===== config.mk =====
export PLATFORM = asap7
export DESIGN_NAME = uart_rx_param
export DESIGN_NICKNAME = d
export VERILOG_FILES = /design/src/rtl/uart_rx_param.sv
export SDC_FILE = /design/constraint.sdc
export NUM_CORES = 1
export LEC_CHECK = 0
export BUFFER_PORTS_ARGS = -buffer_cell BUFx4_ASAP7_75t_R
export CAP_MARGIN = 10
export CORE_MARGIN = 1
export CORE_UTILIZATION = 30
export CORNER = WC
export CTS_BUF_LIST = BUFx4_ASAP7_75t_R
export CTS_CLUSTER_DIAMETER = 50
export CTS_CLUSTER_SIZE = 8
export DETAILED_ROUTE_END_ITERATION = 10
export HOLD_SLACK_MARGIN = 15.0
export SYNTH_ARGS = -nofsm -noshare
export SYNTH_HDL_FRONTEND = slang
export SYNTH_SLANG_ARGS = --single-unit

===== constraint.sdc =====
# times in ps, capacitances in fF
create_clock -name clk -period 729 [get_ports clk]
set_input_delay 145.8 -clock clk [delete_from_list [all_inputs] [get_ports clk]]
set_output_delay 145.8 -clock clk [all_outputs]
set_load 1 [all_outputs]

===== src/rtl/uart_rx_param.sv =====
// -----------------------------------------------------------------------------
// uart_rx_param
// Parameterised UART receiver. The asynchronous serial line is brought into
// the clock domain through a two-flop synchronizer. A five-state FSM then
// finds the start bit on a falling edge, confirms it at mid-bit, and samples
// each data, parity and stop bit once per bit period, near mid-bit. Every
// completed frame, including one with errors, produces a one-cycle
// data_valid pulse together with the received word and its error flags.
//
// Parameters
//   CLKS_PER_BIT : clock cycles per serial bit (even, >= 4)
//   DATA_BITS    : data bits per frame (5..9)
//   PARITY       : 0 none, 1 even, 2 odd
//   STOP_BITS    : stop bits checked per frame (1 or 2)
//
// Ports
//   clk        : single clock, rising edge
//   rst        : synchronous active-high reset
//   rx_in      : asynchronous serial input, idle high
//   data_out   : last received word (first bit on the line is the LSB)
//   data_valid : one-cycle pulse when a frame completes
//   parity_err : parity mismatch of the last frame, qualified by data_valid
//   frame_err  : a stop bit of the last frame sampled low, qualified by data_valid
//   busy       : high whenever the FSM is not in IDLE
// -----------------------------------------------------------------------------
module uart_rx_param #(
    parameter int CLKS_PER_BIT = 16,
    parameter int DATA_BITS    = 8,
    parameter int PARITY       = 0,
    parameter int STOP_BITS    = 1
) (
    input  logic                 clk,
    input  logic                 rst,
    input  logic                 rx_in,
    output logic [DATA_BITS-1:0] data_out,
    output logic                 data_valid,
    output logic                 parity_err,
    output logic                 frame_err,
    output logic                 busy
);

    localparam int CW = $clog2(CLKS_PER_BIT);
    localparam int BW = $clog2(DATA_BITS + 1);

    localparam logic [CW-1:0] BIT_LAST  = CW'(CLKS_PER_BIT - 1);
    localparam logic [CW-1:0] HALF_LAST = CW'(CLKS_PER_BIT / 2 - 1);
    localparam logic [BW-1:0] DATA_LAST = BW'(DATA_BITS - 1);
    localparam logic [BW-1:0] STOP_LAST = BW'(STOP_BITS - 1);
    localparam logic          PAR_ODD   = (PARITY == 2);

    typedef enum logic [2:0] {
        IDLE,
        START,
        DATA,
        PAR,
        STOP
    } state_t;

    state_t               state_q, state_d;
    logic [CW-1:0]        cyc_q, cyc_d;
    logic [BW-1:0]        bit_q, bit_d;
    logic                 rx_meta_q, rx_meta_d;
    logic                 rx_s_q, rx_s_d;
    logic                 rx_prev_q, rx_prev_d;
    logic [DATA_BITS-1:0] shift_q, shift_d;
    logic                 perr_q, perr_d;
    logic                 ferr_q, ferr_d;
    logic                 pend_q, pend_d;
    logic [DATA_BITS-1:0] data_out_q, data_out_d;
    logic                 data_valid_q, data_valid_d;
    logic                 parity_err_q, parity_err_d;
    logic                 frame_err_q, frame_err_d;
    logic                 fall;

    // Falling edge of the synchronized line. The edge register only becomes
    // 1 again once the line has actually been high, so a line held low after
    // a bad stop bit cannot start a new frame.
    assign fall = rx_prev_q & ~rx_s_q;

    always_comb begin
        state_d      = state_q;
        cyc_d        = cyc_q + 1'b1;
        bit_d        = bit_q;
        shift_d      = shift_q;
        perr_d       = perr_q;
        ferr_d       = ferr_q;
        pend_d       = 1'b0;
        data_out_d   = data_out_q;
        data_valid_d = 1'b0;
        parity_err_d = parity_err_q;
        frame_err_d  = frame_err_q;
        rx_meta_d    = rx_in;
        rx_s_d       = rx_meta_q;
        rx_prev_d    = rx_s_q;

        case (state_q)
            IDLE: begin
                cyc_d = '0;
                bit_d = '0;
                // pend_q carries an edge that arrived while the last stop bit
                // was being sampled, when the FSM could not yet act on it.
                if (fall || pend_q) begin
                    state_d = START;
                    perr_d  = 1'b0;
                    ferr_d  = 1'b0;
                end
            end

            START: begin
                // Half a bit after the edge: still low means a real start bit.
                if (cyc_q == HALF_LAST) begin
                    cyc_d   = '0;
                    state_d = rx_s_q ? IDLE : DATA;
                end
            end

            DATA: begin
                if (cyc_q == BIT_LAST) begin
                    cyc_d   = '0;
                    shift_d = {rx_s_q, shift_q[DATA_BITS-1:1]};
                    bit_d   = bit_q + 1'b1;
                    if (bit_q == DATA_LAST) begin
                        bit_d   = '0;
                        state_d = (PARITY == 0) ? STOP : PAR;
                    end
                end
            end

            PAR: begin
                // Mismatch when the received bit differs from the XOR of the
                // data (even) or its inverse (odd).
                if (cyc_q == BIT_LAST) begin
                    cyc_d   = '0;
                    perr_d  = rx_s_q ^ (^shift_q) ^ PAR_ODD;
                    state_d = STOP;
                end
            end

            STOP: begin
                if (cyc_q == BIT_LAST) begin
                    cyc_d  = '0;
                    ferr_d = ferr_q | ~rx_s_q;
                    bit_d  = bit_q + 1'b1;
                    if (bit_q == STOP_LAST) begin
                        bit_d        = '0;
                        state_d      = IDLE;
                        data_out_d   = shift_q;
                        data_valid_d = 1'b1;
                        parity_err_d = perr_q;
                        frame_err_d  = ferr_q | ~rx_s_q;
                        pend_d       = fall;
                    end
                end
            end

            default: begin
                state_d = IDLE;
                cyc_d   = '0;
                bit_d   = '0;
            end
        endcase
    end

    always_ff @(posedge clk) begin
        if (rst) begin
            state_q      <= IDLE;
            cyc_q        <= '0;
            bit_q        <= '0;
            rx_meta_q    <= 1'b1;
            rx_s_q       <= 1'b1;
            rx_prev_q    <= 1'b1;
            perr_q       <= 1'b0;
            ferr_q       <= 1'b0;
            pend_q       <= 1'b0;
            data_out_q   <= '0;
            data_valid_q <= 1'b0;
            parity_err_q <= 1'b0;
            frame_err_q  <= 1'b0;
        end else begin
            state_q      <= state_d;
            cyc_q        <= cyc_d;
            bit_q        <= bit_d;
            rx_meta_q    <= rx_meta_d;
            rx_s_q       <= rx_s_d;
            rx_prev_q    <= rx_prev_d;
            perr_q       <= perr_d;
            ferr_q       <= ferr_d;
            pend_q       <= pend_d;
            data_out_q   <= data_out_d;
            data_valid_q <= data_valid_d;
            parity_err_q <= parity_err_d;
            frame_err_q  <= frame_err_d;
        end
    end

    // The shift register is fully rewritten by every frame before it is
    // copied to data_out, so it needs no reset.
    always_ff @(posedge clk) begin
        shift_q <= shift_d;
    end

    assign data_out   = data_out_q;
    assign data_valid = data_valid_q;
    assign parity_err = parity_err_q;
    assign frame_err  = frame_err_q;
    assign busy       = (state_q != IDLE);

endmodule


==> impl_metrics.csv, run 1 <==
group,metric,value,unit
clocking,clk_pin_slew_worst_paths,34,ps
final_layout,final_area,28.6,µm²
min_path,holdPathStages,1,
power,power_frac_comb,4.6,%
final_layout,fin_util,33.4,%
worst_setup_path,end_kind,"output port",
yosys,synth_warnings,1,
sta,drv_slew,0,
floorplan,core_area,85.8,µm²
sta,grt_setup_unrepaired,"no",
worst_setup_path,worstSetupPathType,"flip-flop to output port",
power,cell_internal_pwr,0.0586,mW
clocking,htree_num_levels,2,
clocking,clock_sinks,36,
clocking,cts_resized,0,
final_layout,antennaDiodeCount,0,
final_layout,layout_common_cells,"36 x DFFHQNx1, 24 x INVx1, 19 x BUFx4",
sta,post-route-period-util,65.2,%
power,p_sw_share,23.5,%
worst_setup_path,crit_path_cell_trace,"AND2x4 > NAND2x1 > BUFx4",
power,total_power,0.0771,mW
placed_design,place_congestion,0.516,
power,seq_power_share,60.4,%
floorplan,io_pins,15,
global_route,grt.total_usage,3.90,%
power,power_density,2690,nW/µm²
yosys,synth_top_cell_area_share,39.8,%
clocking,cts_setup_buffers,0,
worst_setup_path,startpoint_type,"flip-flop",
yosys,synthesis.area,26.4,µm²
placed_design,port_buffers,14,
floorplan,rows,34,
worst_setup_path,slowest_delay,122,ps
min_path,hp-start,"rx_meta_q",
placed_design,place_hpwl,278,µm
sta,max_freq,2100,MHz
yosys,ys_seq_area_share,39.8,%
worst_setup_path,crit_slowest_cell,"DFFHQNx1",
routing,firstDrtPassIters,2,
flow_run,cap_violations,0,
worst_setup_path,r2r-start,"state_q[2]",
min_path,worstHoldEndpoint,"rx_prev_d",
yosys,synthTopCellsByArea,"DFFHQNx1 40%, NAND2x1 5.3%, OA211x2 4.9%",
placed_design,postPlaceCellArea,27.9,µm²
routing,wl_per_cell,1.42,µm
yosys,yosysTopAreaCell,"DFFHQNx1",
sta,hold_viol_final,0,
sta,fin_skew,5.11,ps
power,peakVddDrop,754,µV
power,clock_power_share,35.0,%
yosys,yosysUniqueCellTypes,32,
power,p_leak,398,nW
yosys,ys_seq_elements,36,
sta,relSlewSlack,43.9,%
final_layout,regArea,10.5,µm²
worst_setup_path,worst_ep_arrival_time,329,ps
clocking,root_buffer,"BUFx4",
sta,worst_pin_slew,180,ps
global_route,grt_pass1_wl,637,µm
power,switchingPower,0.0181,mW
sta,setup_violations,0,
yosys,synthFlopType,"DFFHQNx1",
routing,ant_nets,0,
floorplan,start_util,30.7,%
worst_setup_path,cp_max_fo,8,
routing,vias_per_cell,5.84,
final_layout,fillerInstances,410,
clocking,clock_latency,80,ps
yosys,postSynthCellCount,197,
yosys,synthesis.nets,200,
routing,num_vias,1570,
global_route,grt_max_degree,22,
sta,period_needed,475,ps
outcome,status,"finished clean",
global_route,first_global_vias,1442,
yosys,ys_async_sr_fraction,0,%
worst_setup_path,rr_worst_depth,5,
clocking,hold_buffers,0,
final_layout,final_common_cell,"DFFHQNx1",
clocking,cts_buffers,5,
worst_setup_path,required,583,ps
final_layout,multi_input_area,12.8,µm²
sta,fin_setup_tns,0,ps
min_path,min_path_type,"flip-flop to flip-flop",
floorplan,chipHeight,11.4,µm
floorplan,die-area,129,µm²
yosys,synth.avg_cell_area,0.134,µm²
routing,drc,0,
routing,routed_wl,381,µm
final_layout,drive_above_1_share,36.8,%
worst_setup_path,reg2reg_setup_slack,330,ps
global_route,grt_overflow,0,
clocking,tritoncts,"done",
floorplan,die_x,11.4,µm
clocking,clk_path_buf_depth,2,
routing,dr.first_iter.drc_count,26,
final_layout,layout.nets,203,
final_layout,syn_to_final_growth,8.68,%
worst_setup_path,timing.rr.end,"pend_q",
## power by group through the flow
| stage | logic, mW | registers, mW | clock network (mW) |
|---|---|---|---|
| floorplan | 0.00309 | 0.0483 | 0 |
| global placement | 0.00356 | 0.0484 | 0 |
| detailed placement | 0.00358 | 0.0484 | 0 |
| CTS | 0.00359 | 0.0466 | 0.0277 |
| global route | 0.00371 | 0.0465 | 0.0293 |
| finish | 0.00355 | 0.0466 | 0.0269 |
## per-layer routing
| layer | track usage, % | vias to the layer above | wire length (µm) |
|---|---|---|---|
| M1 | - | 640 | - |
| M3 | 6.64 | 57 | 169 |
| M7 | 0 | - | 0 |
| M4 | 1.37 | 13 | 18 |
| M5 | 1.72 | 0 | 13 |
| M2 | 9.53 | 860 | 179 |
| M6 | 0 | 0 | 0 |
## cell type report
cell class,count,area share [%]
clock buffers,5,1.78
clock inverters,3,0.763
inverters,26,4.07
multi-input cells,116,44.6
flip-flops and latches,36,36.6
well taps,68,6.92
repair buffers,15,5.24
## state kept, by name (all words and copies together), names as in the netlist
name	cells
frame_err	1
rx_prev_d	1
perr_q	1
cyc_q	4
rx_prev_q	1
bit_q	4
data_valid	1
rx_meta_q	1
state_q	3
pend_q	1
shift_q	8
parity_err	1
ferr_q	1
data_out	8
## stage by stage
step	hold slack (ps)	worst slack (ps)	instances
final	68.2	254	269
after floorplan	67.4	351	197
after global placement	67.8	303	261
after global routing	70.1	238	269
after CTS	68.6	248	269
after detailed placement	68.4	302	261
## worst max path at each step
stage / start / endpoint / slack, ps / cells past startpoint
2_1_floorplan: state_q[0] / data_out[7] / 351 / 7
3_3_place_gp: rst / data_out[6] / 303 / 4
3_5_place_dp: rst / bit_q[2] / 302 / 4
4_1_cts: state_q[0] / busy / 248 / 3
5_1_grt: state_q[0] / busy / 238 / 3
6_report: state_q[0] / busy / 254 / 3
## cells in the mapped netlist, drive strengths merged (4+ instances only)
cell	instances
AOI21	10
INV	26
NOR2	4
AND2	17
OA211	11
AND3	13
DFFHQN	36
AO21	5
OR3	4
XNOR2	8
NAND2	16
OA21	8
BUF	19
## logic make-up after synthesis
kind of cell | count (synthesis) | share of synthesized area (%)
buf+inv | 45 | 11.7
flops | 36 | 39.8
xor+xnor | 11 | 6.91
compound gates | 42 | 18.6
simple gates | 63 | 22.9
## critical path, delay by kind of cell, from the launching register on
family	cells	cell delay [ps]
buf+inv	1	49
flops	1	122
simple gates	2	77
Note: power is estimated with default switching activity, not from simulation.
==> run 2, diff against run 1 <==
==> constraint.sdc (replaced) <==
# times in ps, capacitances in fF
create_clock -name clk -period 430 [get_ports clk]
set_input_delay 86 -clock clk [delete_from_list [all_inputs] [get_ports clk]]
set_output_delay 86 -clock clk [all_outputs]
set_load 1 [all_outputs]
==> impl_metrics.csv, run 2 (synthesized netlist as in run 1, its figures left out) <==
group,metric,value,unit
floorplan,core_area,85.8,µm²
power,peakVddDrop,1180,µV
global_route,first_global_vias,1424,
min_path,min_path_type,"primary input to flip-flop",
final_layout,drive_above_1_share,38.3,%
floorplan,io_pins,15,
sta,max_freq,2400,MHz
clocking,tritoncts,"done",
placed_design,place_hpwl,283,µm
routing,vias_per_cell,5.59,
sta,drv_slew,0,
sta,worst_pin_slew,102,ps
power,p_sw_share,22.3,%
placed_design,port_buffers,14,
global_route,grt.total_usage,3.84,%
sta,fin_skew,4.99,ps
floorplan,chipHeight,11.4,µm
worst_setup_path,reg2reg_setup_slack,41,ps
placed_design,postPlaceCellArea,28.3,µm²
final_layout,syn_to_final_growth,10.1,%
clocking,clk_path_buf_depth,2,
clocking,cts_buffers,5,
global_route,grt_max_degree,22,
flow_run,cap_violations,0,
worst_setup_path,crit_slowest_cell,"DFFHQNx1",
clocking,clock_sinks,36,
final_layout,fin_util,33.8,%
worst_setup_path,startpoint_type,"flip-flop",
placed_design,numPlacedInstances,266,
routing,drt-m2-wl,168,µm
sta,relSlewSlack,68.2,%
worst_setup_path,cp_max_fo,6,
global_route,grt_pass1_wl,628,µm
final_layout,layout_common_cells,"36 x DFFHQNx1, 24 x INVx1, 20 x BUFx4",
final_layout,antennaDiodeCount,0,
sta,post-route-period-util,96.8,%
routing,wl_m4,21,µm
power,seq_power_share,60.1,%
routing,wl_m3,172,µm
floorplan,die_x,11.4,µm
floorplan,rows,34,
power,p_leak,405,nW
placed_design,place_congestion,0.533,
sta,period_needed,416,ps
power,switchingPower,0.0292,mW
floorplan,start_util,30.7,%
routing,num_vias,1531,
power,power_density,4530,nW/µm²
routing,dr.first_iter.drc_count,11,
power,power_frac_comb,4.5,%
routing,drc,0,
worst_setup_path,required,344,ps
routing,firstDrtPassIters,2,
routing,ant_nets,0,
worst_setup_path,slowest_delay,119,ps
sta,setup_violations,0,
worst_setup_path,end_kind,"output port",
routing,top_layer,"M5",
clocking,clock_latency,79,ps
clocking,htree_num_levels,2,
final_layout,layout.nets,208,
clocking,clk_pin_slew_worst_paths,33,ps
clocking,hold_buffers,0,
power,clock_power_share,35.4,%
clocking,cts_setup_buffers,0,
power,cell_internal_pwr,0.102,mW
routing,routed_wl,375,µm
worst_setup_path,worst_ep_arrival_time,330,ps
final_layout,final_area,29.0,µm²
sta,fin_setup_tns,0,ps
sta,grt_setup_unrepaired,"no",
sta,hold_viol_final,0,
outcome,status,"finished clean",
final_layout,final_common_cell,"DFFHQNx1",
worst_setup_path,crit_path_cell_trace,"BUFx2 > NAND2x1 > BUFx4",
worst_setup_path,worstSetupPathType,"flip-flop to output port",
clocking,cts_resized,0,
clocking,root_buffer,"BUFx4",
final_layout,fin_cells,274,
floorplan,die-area,129,µm²
global_route,grt_overflow,0,
routing,wl_per_cell,1.37,µm
## run 2: cell count changes in the layout (fill, tap and decap cells not counted), sizes merged
cell and change:
INV -1, BUF +6
## run 2: worst max-delay path, delay by kind of cell (launching register included)
family / cells / cell delay [ps]
and+or+nand+nor: 1 / 30
DFF: 1 / 119
buffers and inverters: 2 / 102
## run 2: power by group through the flow
| stage | Sequential (mW) | Combinational (mW) | Clock, mW |
|---|---|---|---|
| CTS | 0.0789 | 0.00598 | 0.0477 |
| global placement | 0.0820 | 0.00595 | 0 |
| floorplan | 0.0818 | 0.00503 | 0 |
| finish | 0.0789 | 0.00592 | 0.0465 |
| global route | 0.0789 | 0.00622 | 0.0496 |
| detailed placement | 0.0820 | 0.00596 | 0 |
## run 2: layout make-up
cell class / instances / area [µm²]
clock buffer: 6 / 0.612
clock inverter: 2 / 0.131
fill: 400 / 56.7
inverter: 26 / 1.17
multi-input combinational: 116 / 12.8
sequential: 36 / 10.5
tap: 68 / 1.98
timing repair buffer: 20 / 1.87
## run 2: per-layer routing
metal  GRT usage [%]  vias to the layer above
M1                 -                      649
M2              9.00                      811
M3              7.01                       58
M4              1.21                       13
M5              1.66                        0
M6                 0                        0
M7                 0                        -
## run 2: path summary, 6_finish.rpt
kind	start	end	cells after the start
worst max-delay path	state_q[2]	busy	3
worst min-delay path	rx_in	rx_meta_q	2
worst max register to register	state_q[0]	pend_q	5
worst min register to register	rx_meta_q	rx_prev_d	1
## run 2: through the flow
| step | setup slack [ps] | power (mW) | hold slack, ps |
|---|---|---|---|
| 3_3_place_gp | 45.4 | 0.0879 | 67.8 |
| 4_1_cts | 8.84 | 0.133 | 51.2 |
| 6_report | 13.6 | 0.131 | 52.5 |
| 3_5_place_dp | 44.1 | 0.0879 | 67.8 |
| 5_1_grt | 3.27 | 0.135 | 49.2 |
| 2_1_floorplan | 52.3 | 0.0868 | 67.4 |
